File: src/rtl/axi_read_arbiter_if.sv
// Bundle of the IFU/LSU read ports, the shared io_master read channel and the
// snooped write handshakes around the read arbiter.
interface axi_read_arbiter_if #(
  parameter int AW = 32,
  parameter int DW = 32
);
  logic          ifu_arvalid, ifu_arready;
  logic [AW-1:0] ifu_araddr;
  logic [7:0]    ifu_arlen;
  logic          ifu_rvalid, ifu_rready, ifu_rlast;
  logic [DW-1:0] ifu_rdata;
  logic [1:0]    ifu_rresp;

  logic          lsu_arvalid, lsu_arready;
  logic [AW-1:0] lsu_araddr;
  logic [2:0]    lsu_arsize;
  logic          lsu_rvalid, lsu_rready;
  logic [DW-1:0] lsu_rdata;
  logic [1:0]    lsu_rresp;

  logic          m_arvalid, m_arready;
  logic [AW-1:0] m_araddr;
  logic [7:0]    m_arlen;
  logic [2:0]    m_arsize;
  logic [1:0]    m_arburst;
  logic [3:0]    m_arid;
  logic          m_rvalid, m_rready, m_rlast;
  logic [DW-1:0] m_rdata;
  logic [1:0]    m_rresp;
  logic          m_awvalid, m_awready, m_bvalid, m_bready;

  // arbiter side: masters the memory read channel, serves IFU/LSU
  modport master (
    input  ifu_arvalid, ifu_araddr, ifu_arlen, ifu_rready,
    output ifu_arready, ifu_rvalid, ifu_rdata, ifu_rresp, ifu_rlast,
    input  lsu_arvalid, lsu_araddr, lsu_arsize, lsu_rready,
    output lsu_arready, lsu_rvalid, lsu_rdata, lsu_rresp,
    output m_arvalid, m_araddr, m_arlen, m_arsize, m_arburst, m_arid, m_rready,
    input  m_arready, m_rvalid, m_rdata, m_rresp, m_rlast,
    input  m_awvalid, m_awready, m_bvalid, m_bready
  );

  // environment side: requesters, memory slave and write traffic
  modport slave (
    output ifu_arvalid, ifu_araddr, ifu_arlen, ifu_rready,
    input  ifu_arready, ifu_rvalid, ifu_rdata, ifu_rresp, ifu_rlast,
    output lsu_arvalid, lsu_araddr, lsu_arsize, lsu_rready,
    input  lsu_arready, lsu_rvalid, lsu_rdata, lsu_rresp,
    input  m_arvalid, m_araddr, m_arlen, m_arsize, m_arburst, m_arid, m_rready,
    output m_arready, m_rvalid, m_rdata, m_rresp, m_rlast,
    output m_awvalid, m_awready, m_bvalid, m_bready
  );
endinterface

File: src/rtl/axi_read_arbiter.sv
// 2:1 AXI4 read arbiter (LSU fixed priority over IFU) onto one master read
// channel; new grants are held off while any snooped write is outstanding.
module axi_read_arbiter #(
  parameter int AW     = 32,
  parameter int DW     = 32,
  parameter int MAXOUT = 3
) (
  input logic               clock,
  input logic               reset_n,
  axi_read_arbiter_if.master bus
);
  localparam int         WCW      = $clog2(MAXOUT + 1);
  localparam logic [2:0] IFU_SIZE = 3'($clog2(DW / 8));

  typedef enum logic [2:0] {IDLE, AR_IFU, AR_LSU, R_IFU, R_LSU} state_t;

  state_t        r_state, w_next;
  logic [WCW-1:0] r_wcnt;
  logic [AW-1:0] r_araddr;
  logic [7:0]    r_arlen;
  logic [2:0]    r_arsize;
  logic [1:0]    r_arburst;
  logic [3:0]    r_arid;
  logic          w_aw_fire, w_b_fire, w_grant_ok, w_grant_lsu, w_grant_ifu;

  assign w_aw_fire   = bus.m_awvalid & bus.m_awready;
  assign w_b_fire    = bus.m_bvalid & bus.m_bready;
  assign w_grant_ok  = (r_state == IDLE) && (r_wcnt == '0);
  assign w_grant_lsu = w_grant_ok && bus.lsu_arvalid;
  assign w_grant_ifu = w_grant_ok && !bus.lsu_arvalid && bus.ifu_arvalid;

  // Outstanding-write counter; simultaneous AW and B fires cancel out.
  always_ff @(posedge clock or negedge reset_n) begin
    if (!reset_n)
      r_wcnt <= '0;
    else if (w_aw_fire && !w_b_fire && r_wcnt != WCW'(MAXOUT))
      r_wcnt <= r_wcnt + WCW'(1);
    else if (w_b_fire && !w_aw_fire && r_wcnt != '0)
      r_wcnt <= r_wcnt - WCW'(1);
  end

  always_ff @(posedge clock or negedge reset_n) begin
    if (!reset_n) begin
      r_state   <= IDLE;
      r_araddr  <= '0;
      r_arlen   <= '0;
      r_arsize  <= '0;
      r_arburst <= '0;
      r_arid    <= '0;
    end else begin
      r_state <= w_next;
      if (w_grant_lsu) begin
        r_araddr  <= bus.lsu_araddr;
        r_arlen   <= 8'd0;
        r_arsize  <= bus.lsu_arsize;
        r_arburst <= 2'b00;
        r_arid    <= 4'd1;
      end else if (w_grant_ifu) begin
        r_araddr  <= bus.ifu_araddr;
        r_arlen   <= bus.ifu_arlen;
        r_arsize  <= IFU_SIZE;
        r_arburst <= 2'b01;
        r_arid    <= 4'd0;
      end
    end
  end

  always_comb begin
    w_next          = r_state;
    bus.m_arvalid   = 1'b0;
    bus.m_rready    = 1'b0;
    bus.ifu_arready = 1'b0;
    bus.lsu_arready = 1'b0;
    bus.ifu_rvalid  = 1'b0;
    bus.lsu_rvalid  = 1'b0;
    case (r_state)
      IDLE: begin
        if (w_grant_lsu)      w_next = AR_LSU;
        else if (w_grant_ifu) w_next = AR_IFU;
      end
      AR_IFU: begin
        bus.m_arvalid   = 1'b1;
        bus.ifu_arready = bus.m_arready;
        if (bus.m_arready) w_next = R_IFU;
      end
      AR_LSU: begin
        bus.m_arvalid   = 1'b1;
        bus.lsu_arready = bus.m_arready;
        if (bus.m_arready) w_next = R_LSU;
      end
      R_IFU: begin
        bus.m_rready   = bus.ifu_rready;
        bus.ifu_rvalid = bus.m_rvalid;
        if (bus.m_rvalid && bus.ifu_rready && bus.m_rlast) w_next = IDLE;
      end
      R_LSU: begin
        bus.m_rready   = bus.lsu_rready;
        bus.lsu_rvalid = bus.m_rvalid;
        if (bus.m_rvalid && bus.lsu_rready && bus.m_rlast) w_next = IDLE;
      end
      default: w_next = IDLE;
    endcase
  end

  assign bus.m_araddr  = r_araddr;
  assign bus.m_arlen   = r_arlen;
  assign bus.m_arsize  = r_arsize;
  assign bus.m_arburst = r_arburst;
  assign bus.m_arid    = r_arid;

  // Zero-latency R path: payload fans out to both, only the owner sees rvalid.
  assign bus.ifu_rdata = bus.m_rdata;
  assign bus.ifu_rresp = bus.m_rresp;
  assign bus.ifu_rlast = bus.m_rlast;
  assign bus.lsu_rdata = bus.m_rdata;
  assign bus.lsu_rresp = bus.m_rresp;
endmodule
File: src/flat_wrapper.sv
// flat-port wrapper written by rule: the top's interface ports become plain ports
module axi_read_arbiter_flat 
#(
  parameter int AW     = 32,
  parameter int DW     = 32,
  parameter int MAXOUT = 3
)
  (clock, reset_n, bus_ifu_arvalid, bus_ifu_araddr, bus_ifu_arlen, bus_ifu_rready, bus_ifu_arready, bus_ifu_rvalid, bus_ifu_rdata, bus_ifu_rresp, bus_ifu_rlast, bus_lsu_arvalid, bus_lsu_araddr, bus_lsu_arsize, bus_lsu_rready, bus_lsu_arready, bus_lsu_rvalid, bus_lsu_rdata, bus_lsu_rresp, bus_m_arvalid, bus_m_araddr, bus_m_arlen, bus_m_arsize, bus_m_arburst, bus_m_arid, bus_m_rready, bus_m_arready, bus_m_rvalid, bus_m_rdata, bus_m_rresp, bus_m_rlast, bus_m_awvalid, bus_m_awready, bus_m_bvalid, bus_m_bready);
  axi_read_arbiter_if #(.AW(AW), .DW(DW)) bus_i ();
  input logic clock;
  input logic reset_n;
  input wire logic [$bits(bus_i.ifu_arvalid)-1:0] bus_ifu_arvalid;
  input wire logic [$bits(bus_i.ifu_araddr)-1:0] bus_ifu_araddr;
  input wire logic [$bits(bus_i.ifu_arlen)-1:0] bus_ifu_arlen;
  input wire logic [$bits(bus_i.ifu_rready)-1:0] bus_ifu_rready;
  output wire logic [$bits(bus_i.ifu_arready)-1:0] bus_ifu_arready;
  output wire logic [$bits(bus_i.ifu_rvalid)-1:0] bus_ifu_rvalid;
  output wire logic [$bits(bus_i.ifu_rdata)-1:0] bus_ifu_rdata;
  output wire logic [$bits(bus_i.ifu_rresp)-1:0] bus_ifu_rresp;
  output wire logic [$bits(bus_i.ifu_rlast)-1:0] bus_ifu_rlast;
  input wire logic [$bits(bus_i.lsu_arvalid)-1:0] bus_lsu_arvalid;
  input wire logic [$bits(bus_i.lsu_araddr)-1:0] bus_lsu_araddr;
  input wire logic [$bits(bus_i.lsu_arsize)-1:0] bus_lsu_arsize;
  input wire logic [$bits(bus_i.lsu_rready)-1:0] bus_lsu_rready;
  output wire logic [$bits(bus_i.lsu_arready)-1:0] bus_lsu_arready;
  output wire logic [$bits(bus_i.lsu_rvalid)-1:0] bus_lsu_rvalid;
  output wire logic [$bits(bus_i.lsu_rdata)-1:0] bus_lsu_rdata;
  output wire logic [$bits(bus_i.lsu_rresp)-1:0] bus_lsu_rresp;
  output wire logic [$bits(bus_i.m_arvalid)-1:0] bus_m_arvalid;
  output wire logic [$bits(bus_i.m_araddr)-1:0] bus_m_araddr;
  output wire logic [$bits(bus_i.m_arlen)-1:0] bus_m_arlen;
  output wire logic [$bits(bus_i.m_arsize)-1:0] bus_m_arsize;
  output wire logic [$bits(bus_i.m_arburst)-1:0] bus_m_arburst;
  output wire logic [$bits(bus_i.m_arid)-1:0] bus_m_arid;
  output wire logic [$bits(bus_i.m_rready)-1:0] bus_m_rready;
  input wire logic [$bits(bus_i.m_arready)-1:0] bus_m_arready;
  input wire logic [$bits(bus_i.m_rvalid)-1:0] bus_m_rvalid;
  input wire logic [$bits(bus_i.m_rdata)-1:0] bus_m_rdata;
  input wire logic [$bits(bus_i.m_rresp)-1:0] bus_m_rresp;
  input wire logic [$bits(bus_i.m_rlast)-1:0] bus_m_rlast;
  input wire logic [$bits(bus_i.m_awvalid)-1:0] bus_m_awvalid;
  input wire logic [$bits(bus_i.m_awready)-1:0] bus_m_awready;
  input wire logic [$bits(bus_i.m_bvalid)-1:0] bus_m_bvalid;
  input wire logic [$bits(bus_i.m_bready)-1:0] bus_m_bready;
  assign bus_i.ifu_arvalid = bus_ifu_arvalid;
  assign bus_i.ifu_araddr = bus_ifu_araddr;
  assign bus_i.ifu_arlen = bus_ifu_arlen;
  assign bus_i.ifu_rready = bus_ifu_rready;
  assign bus_ifu_arready = bus_i.ifu_arready;
  assign bus_ifu_rvalid = bus_i.ifu_rvalid;
  assign bus_ifu_rdata = bus_i.ifu_rdata;
  assign bus_ifu_rresp = bus_i.ifu_rresp;
  assign bus_ifu_rlast = bus_i.ifu_rlast;
  assign bus_i.lsu_arvalid = bus_lsu_arvalid;
  assign bus_i.lsu_araddr = bus_lsu_araddr;
  assign bus_i.lsu_arsize = bus_lsu_arsize;
  assign bus_i.lsu_rready = bus_lsu_rready;
  assign bus_lsu_arready = bus_i.lsu_arready;
  assign bus_lsu_rvalid = bus_i.lsu_rvalid;
  assign bus_lsu_rdata = bus_i.lsu_rdata;
  assign bus_lsu_rresp = bus_i.lsu_rresp;
  assign bus_m_arvalid = bus_i.m_arvalid;
  assign bus_m_araddr = bus_i.m_araddr;
  assign bus_m_arlen = bus_i.m_arlen;
  assign bus_m_arsize = bus_i.m_arsize;
  assign bus_m_arburst = bus_i.m_arburst;
  assign bus_m_arid = bus_i.m_arid;
  assign bus_m_rready = bus_i.m_rready;
  assign bus_i.m_arready = bus_m_arready;
  assign bus_i.m_rvalid = bus_m_rvalid;
  assign bus_i.m_rdata = bus_m_rdata;
  assign bus_i.m_rresp = bus_m_rresp;
  assign bus_i.m_rlast = bus_m_rlast;
  assign bus_i.m_awvalid = bus_m_awvalid;
  assign bus_i.m_awready = bus_m_awready;
  assign bus_i.m_bvalid = bus_m_bvalid;
  assign bus_i.m_bready = bus_m_bready;
  axi_read_arbiter #(.AW(AW), .DW(DW), .MAXOUT(MAXOUT)) u_core (.clock(clock), .reset_n(reset_n), .bus(bus_i));
endmodule
File: config.mk
export PLATFORM = asap7
export DESIGN_NAME = axi_read_arbiter_flat
export DESIGN_NICKNAME = d
export VERILOG_FILES = /design/src/rtl/axi_read_arbiter_if.sv /design/src/rtl/axi_read_arbiter.sv /design/src/flat_wrapper.sv
export SDC_FILE = /design/constraint.sdc
export NUM_CORES = 1
export LEC_CHECK = 0
export BUFFER_PORTS_ARGS = -buffer_cell BUFx2_ASAP7_75t_R
export CAP_MARGIN = 20
export CELL_PAD_IN_SITES_DETAIL_PLACEMENT = 2
export CELL_PAD_IN_SITES_GLOBAL_PLACEMENT = 2
export CORE_MARGIN = 1
export CORE_UTILIZATION = 25
export CORNER = WC
export DETAILED_ROUTE_END_ITERATION = 8
export GPL_TIMING_DRIVEN = 0
export PLACE_DENSITY = 0.84
export SYNTH_ARGS = -nofsm -noshare
export SYNTH_HDL_FRONTEND = slang
export SYNTH_SLANG_ARGS = --single-unit
File: constraint.sdc
# times in ps, capacitances in fF
create_clock -name clock -period 1190 [get_ports clock]
set_input_delay 59.5 -clock clock [delete_from_list [all_inputs] [get_ports clock]]
set_output_delay 59.5 -clock clock [all_outputs]
set_load 10 [all_outputs]
==> reports/qor.csv, run 1 <==
stage,metric,value,unit
outcome,status,"finished, final reports clean",
routing,wire per inst,2.10,um
worst_hold_path,worst hold path class,primary input to flip-flop,
finish,Finished Layout Cells,701,
clocking,post-cts sizing count,0,
finish,Sequential cell area,19.0,sq um
yosys,area share of the largest cell type after synthesis,0.446,
setup_path,crit end category,primary output,
timing,Sum Neg Setup Slack,0,ps
flow_run,Max Cap Viol,0,
routing,DRC Markers,0,
worst_hold_path,WHS Path Cells,2,
timing,worst hold slack,8.26,ps
yosys,synth unique cells,30,
yosys,synthesized flop and latch total,50,
floorplanning,starting density of the core,0.258,
routing,via/cell ratio,5.82,
setup_path,"Data arrival, critical path",411,ps
floorplanning,die height,15.0,um
power_and_ir_drop,peak supply drop,0.000854,V
clocking,clock buffer count from CTS,5,
floorplanning,placeable core region,164,sq um
routing,Routed Antenna Nets,0,
routing,Via Count,4079,
timing,Final Hold Viols,0,
yosys,post-synth top area cell,DFFASRHQNx1,
yosys,post-synthesis simple-gate area fraction,0.105,
power_and_ir_drop,Leakage,0.708,uW
yosys,Synth warnings,1,
place,routability cong.,0.559,
timing,Worst Max-Slew Pin Slew,114,ps
timing,Worst slew margin,0.642,
timing,crit path time final,471,ps
timing,Worst Skew,3.97,ps
yosys,Compound-Gate Fraction of Synth Area,0.214,
clocking,clk buf depth,2,
yosys,main combinational cell family by area after synthesis,buffers and inverters,
finish,"most common cell after layout, fill and taps aside",BUFx2,
setup_path,crit path kind,flip-flop to primary output,
floorplanning,Chip Width,15.0,um
grt,Total GRT Usage,0.0774,
routing,Iteration-0 DRC Markers,58,
finish,Antenna diodes,0,
place,buffers added on ports,207,
place,dpl hpwl,1230,um
floorplanning,row count,47,
clocking,TritonCTS clock tree,built,
clocking,H-Tree Depth,2,
setup_path,startpoint types,flip-flop,
clocking,Clk Tree Root Cell,BUFx4,
power_and_ir_drop,pwr dens,3800,nW/um^2
setup_path,RR Startpoint,u_core.r_state[1],
floorplanning,IO Count,246,
yosys,Adder-Cell Fraction of Synth Area,0,
yosys,"Cell Area, Synth",42.5,sq um
finish,area grow syn2layout,54.3,%
yosys,syn avg cell area,0.134,sq um
setup_path,CP required,1131,ps
setup_path,R2R setup slack,742,ps
grt,vias in the first global route,4248,
clocking,clock latency on the worst-skew pair,85,ps
grt,final global-route overflow total,0,
timing,fmax,2120,MHz
timing,Slew Limit Fails,0,
floorplanning,Die ar.,226,sq um
worst_hold_path,WHS Endpoint,u_core.bus.m_araddr[12],
place,Placed Instances,671,
finish,fin nets,728,
routing,Post-Route WL,1470,um
yosys,Synth Instances,317,
timing,unrepaired setup endpoints after global routing,no,
timing,Tcrit/Tclk final,0.396,
finish,Fill cells,1137,
timing,Final setup viols,0,
yosys,post-synthesis xor/xnor area fraction,0.00378,
worst_hold_path,Hold Startpoint,bus_ifu_araddr[12],
finish,most frequent cells in the layout,"BUFx2, INVx1, DFFASRHQNx1, TIEHIx1, AO21x1",
routing,TritonRoute pass-1 iters,3,
clocking,CTS Sinks,50,
grt,largest net degree at the start of global routing,27,
finish,multi-input logic area,13.7,sq um
finish,share of layout cells above drive strength 1,0.654,
yosys,Area contributors post-synth,"DFFASRHQNx1, BUFx2, AO222x2, INVx1, OA22x2",
clocking,register clock-pin slew on the reported worst setup and hold paths,44,ps
setup_path,Worst R2R End,u_core.bus.m_arlen[6],
grt,first-pass GRT wire length,2220,um
yosys,sequential element share of the synthesized area,0.446,
setup_path,Crit Path Max Fanout,6,
setup_path,Worst R2R Path Depth,7,
-- how the worst max path moves through the flow --
stage / startpoint / to / slack, ps / cells after the start
after global placement: u_core.r_state[1] / u_core.bus.m_arlen[6] / 750 / 7
after global routing: u_core.r_state[2] / bus_m_rready / 700 / 4
after floorplan: u_core.r_state[1] / u_core.bus.m_arlen[6] / 791 / 7
final: u_core.r_state[2] / bus_m_rready / 719 / 4
after CTS: u_core.r_state[2] / bus_m_rready / 715 / 4
after detailed placement: u_core.r_state[1] / u_core.bus.m_arlen[6] / 741 / 7
-- report_power, final --
part           leakage, uW  total [uW]  internal, uW  switching [uW]
registers            0.109        64.0          58.2            5.71
logic                0.581         160          54.7             105
clock network       0.0178        24.7          11.8            12.9
total                0.708         249           125             124
-- synth_stat cells, drive strengths merged --
cell	n
OA21	3
AND3	5
INV	51
OR3	4
AOI21	2
OA211	2
AO222	17
NAND2	6
DFFASRHQN	50
TIEHI	1
AO21	21
OR4	2
AO32	9
OAI21	1
OA22	15
BUF	98
AO22	1
TIELO	1
AND5	2
NOR2	2
AND2	19
AND4	3
XNOR2	1
NAND3	1
-- cell families after synthesis --
logic type | after synthesis
simple gates | 44
flops | 50
xor+xnor | 1
compound gates | 71
buf+inv | 149
other cells | 2
-- stage by stage --
step	worst slack [ps]	area, sq um	utilization	power (uW)
2_1_floorplan	791	44.7	-	192
3_3_place_gp	750	62.6	0.380	223
3_5_place_dp	741	62.9	0.382	225
4_1_cts	715	65.3	0.397	251
5_1_grt	700	65.5	0.398	257
6_report	719	65.5	0.398	249
-- metal layers --
| metal | wire length, um | vias up | global-route usage |
|---|---|---|---|
| M4 | 176 | 127 | 0.0426 |
| M2 | 509 | 2108 | 0.150 |
| M1 | - | 1507 | - |
| M3 | 667 | 337 | 0.153 |
| M5 | 118 | 0 | 0.0347 |
| M7 | 0 | - | 0 |
| M6 | 0 | 0 | 0 |
-- sequential cells by signal, summed over array words and instances (netlist names) --
register / flops
u_core.bus.m_arburst: 1
u_core.r_wcnt: 2
u_core.r_state: 3
u_core.bus.m_arsize: 3
u_core.bus.m_araddr: 32
u_core.bus.m_arlen: 8
u_core.bus.m_arid: 1
-- worst max-delay path, stage by stage, from the launching register on --
cell	delay (ps)
DFFASRHQNx1	126
INVx1	60
AND4x1	57
AO21x1	24
BUFx2	57
-- layout make-up --
class,instances,share of cell area
Buffer,98,0.114
Clock buffer,7,0.0140
Clock inverter,1,0.00111
Inverter,51,0.0341
Multi-Input combinational cell,116,0.209
Sequential cell,50,0.289
Tap cell,94,0.0419
Tie cell,54,0.0361
Timing Repair Buffer,230,0.260
-- what timing repair did --
item	CTS	global route
setup buffers	0	0
endpoints found under the hold margin	40	3
hold buffers	19	3
Power figures use the tool's default switching activity.
==> inputs of run 2 (changes only) <==
--- a/config.mk
+++ b/config.mk
@@ -10,11 +10,11 @@
 export CELL_PAD_IN_SITES_DETAIL_PLACEMENT = 2
 export CELL_PAD_IN_SITES_GLOBAL_PLACEMENT = 2
 export CORE_MARGIN = 1
-export CORE_UTILIZATION = 25
+export CORE_UTILIZATION = 21
 export CORNER = WC
 export DETAILED_ROUTE_END_ITERATION = 8
 export GPL_TIMING_DRIVEN = 0
-export PLACE_DENSITY = 0.84
+export PLACE_DENSITY = 0.75
 export SYNTH_ARGS = -nofsm -noshare
 export SYNTH_HDL_FRONTEND = slang
 export SYNTH_SLANG_ARGS = --single-unit
==> constraint.sdc (replaced) <==
# times in ps, capacitances in fF
create_clock -name clock -period 380 [get_ports clock]
set_input_delay 19 -clock clock [delete_from_list [all_inputs] [get_ports clock]]
set_output_delay 19 -clock clock [all_outputs]
set_load 10 [all_outputs]
==> reports/qor.csv, run 2 (synthesis gave the netlist of run 1 again) <==
stage,metric,value,unit,change
timing,Worst Max-Slew Pin Slew,161,ps,+46.7 ps
floorplanning,starting density of the core,0.214,,-0.0444
timing,Final setup viols,39,,+39
clocking,clock latency on the worst-skew pair,86,ps,about the same
routing,via/cell ratio,5.64,,-3.0%
grt,first-pass GRT wire length,2810,um,+27%
clocking,clk buf depth,2,,unchanged
flow_run,Max Cap Viol,0,,unchanged
finish,Fill cells,1333,,+17%
power_and_ir_drop,peak supply drop,0.00202,V,+140%
clocking,clock buffer count from CTS,5,,unchanged
finish,Final Cell Area,77.7,sq um,+19%
floorplanning,Die ar.,263,sq um,+16%
place,placed cell area,63.3,sq um,+0.67%
grt,final global-route overflow total,0,,unchanged
power_and_ir_drop,Leakage,0.943,uW,+33%
clocking,H-Tree Depth,2,,unchanged
timing,Tcrit/Tclk final,1.04,,
setup_path,Worst R2R End,u_core.bus.m_araddr[6],,
timing,Worst slew margin,0.497,,-0.146
finish,Final Util,0.391,,-0.00708
floorplanning,die height,16.2,um,+7.9%
setup_path,"Data arrival, critical path",480,ps,+68 ps
floorplanning,row count,52,,+11%
timing,Worst Skew,4.10,ps,+0.131 ps
routing,TritonRoute pass-1 iters,3,,unchanged
finish,area grow syn2layout,83.0,%,
finish,fin nets,866,,+19%
setup_path,Crit Path Max Fanout,7,,+1
outcome,status,finished with violations,,
timing,Final Hold Viols,0,,unchanged
worst_hold_path,worst hold path class,primary input to flip-flop,,
clocking,Clk Tree Root Cell,BUFx4,,
place,Placed Instances,681,,+1.5%
setup_path,startpoint types,flip-flop,,
setup_path,crit path kind,flip-flop to flip-flop,,
routing,DRC Markers,0,,unchanged
setup_path,Worst R2R Path Depth,6,,-1
worst_hold_path,WHS Endpoint,u_core.bus.m_arsize[0],,
setup_path,RR Startpoint,u_core.r_state[0],,
place,Place WS,-60.2,ps,-801 ps
timing,crit path time final,395,ps,
clocking,TritonCTS clock tree,built,,
place,dpl hpwl,1260,um,+2.3%
grt,Total GRT Usage,0.0863,,+0.00885
setup_path,crit end category,flip-flop,,
routing,Via Count,4791,,+17%
power_and_ir_drop,pwr dens,10500,nW/um^2,+180%
clocking,CTS Sinks,50,,unchanged
finish,"most common cell after layout, fill and taps aside",BUFx2,,
floorplanning,placeable core region,199,sq um,+21%
finish,max reg flops,32,,unchanged
outcome,failing checks,setup timing,,
routing,Post-Route WL,1930,um,+31%
finish,most frequent cells in the layout,"BUFx2, DFFASRHQNx1, TIEHIx1",,
clocking,register clock-pin slew on the reported worst setup and hold paths,47,ps,+3 ps
timing,fmax,2530,MHz,
floorplanning,Chip Width,16.2,um,+7.9%
timing,Slew Limit Fails,0,,unchanged
timing,Sum Neg Setup Slack,-298,ps,-298 ps
worst_hold_path,WHS Path Cells,3,,+1
routing,Routed Antenna Nets,0,,unchanged
grt,largest net degree at the start of global routing,29,,+7.4%
finish,Finished Layout Cells,849,,+21%
finish,Antenna diodes,0,,unchanged
floorplanning,IO Count,246,,unchanged
timing,unrepaired setup endpoints after global routing,yes,,
grt,vias in the first global route,5165,,+22%
setup_path,R2R setup slack,-15,ps,-758 ps
finish,share of layout cells above drive strength 1,0.722,,+0.0681
setup_path,CP required,464,ps,-666 ps
routing,wire per inst,2.27,um,+8.1%
worst_hold_path,Hold Startpoint,bus_lsu_arvalid,,
routing,Iteration-0 DRC Markers,89,,+53%
place,routability cong.,0.555,,-0.72%
timing,slack of the critical path,-15.3,ps,-734 ps
place,buffers added on ports,207,,unchanged
## run 2: cell types whose count changed in the layout (fill, tap and decap cells not counted), sizes merged
cell  before  now
INV       52   53
BUF      335  472
## run 2: worst max-delay path, stage by stage (launching register included)
cell and delay (ps):
DFFASRHQNx1 99, BUFx6f 35, AND5x2 55, NAND2x2 44, NOR2x2 47, BUFx6f 42
AO222x2 67
## run 2: through the flow
step / hold WS (ps) / total power [uW]
global route: 1.11 / 838
finish: 5.53 / 814
floorplan: -9.25 / 600
detailed placement: 39.5 / 705
CTS: -10.7 / 812
global placement: 59.9 / 698
## run 2: final cells by class
type                            instances  area (sq um)  share of cell area
Multi-Input combinational cell        116          13.8               0.178
Tap cell                              104          3.03              0.0390
Clock inverter                          2         0.204             0.00263
Inverter                               51          2.29              0.0295
Tie cell                               54          2.36              0.0304
Clock buffer                            6         0.685             0.00882
Buffer                                 88          7.36              0.0948
Sequential cell                        50          19.0               0.244
Timing Repair Buffer                  378          29.0               0.373
## run 2: what timing repair did
| item | in CTS | in global routing |
|---|---|---|
| resized for setup | 48 | 10 |
| gates cloned | 4 | 1 |
| setup endpoints to repair | 50 | 51 |
| hold buffers | 141 | 3 |
| endpoints found under the hold margin | 68 | 3 |
| setup buffers | 18 | 3 |
| pin swaps | 28 | 10 |
## run 2: worst max-delay path by stage
stage / slack, ps / cells after the start / endpoint / start
6_report: -15 / 6 / u_core.bus.m_araddr[6] / u_core.r_state[0]
5_1_grt: -26 / 5 / bus_m_rready / u_core.r_state[2]
4_1_cts: -16 / 6 / u_core.bus.m_araddr[7] / u_core.r_state[0]
3_5_place_dp: -60 / 6 / u_core.bus.m_araddr[20] / u_core.r_state[1]
3_3_place_gp: -57 / 6 / u_core.bus.m_araddr[20] / u_core.r_state[1]
2_1_floorplan: -7 / 7 / u_core.bus.m_arlen[6] / u_core.r_state[1]
## run 2: per-layer routing
| layer | GRT usage | wire, um |
|---|---|---|
| M3 | 0.189 | 953 |
| M5 | 0.0382 | 140 |
| M6 | 0 | 0 |
| M7 | 0 | 0 |
| M4 | 0.0382 | 186 |
| M2 | 0.154 | 645 |
## run 2: power by group
| part | internal (uW) | switching, uW | total (uW) |
|---|---|---|---|
| logic | 197 | 345 | 543 |
| clock network | 28.4 | 43.9 | 72.3 |
| registers | 182 | 16.1 | 198 |
| total | 407 | 405 | 814 |
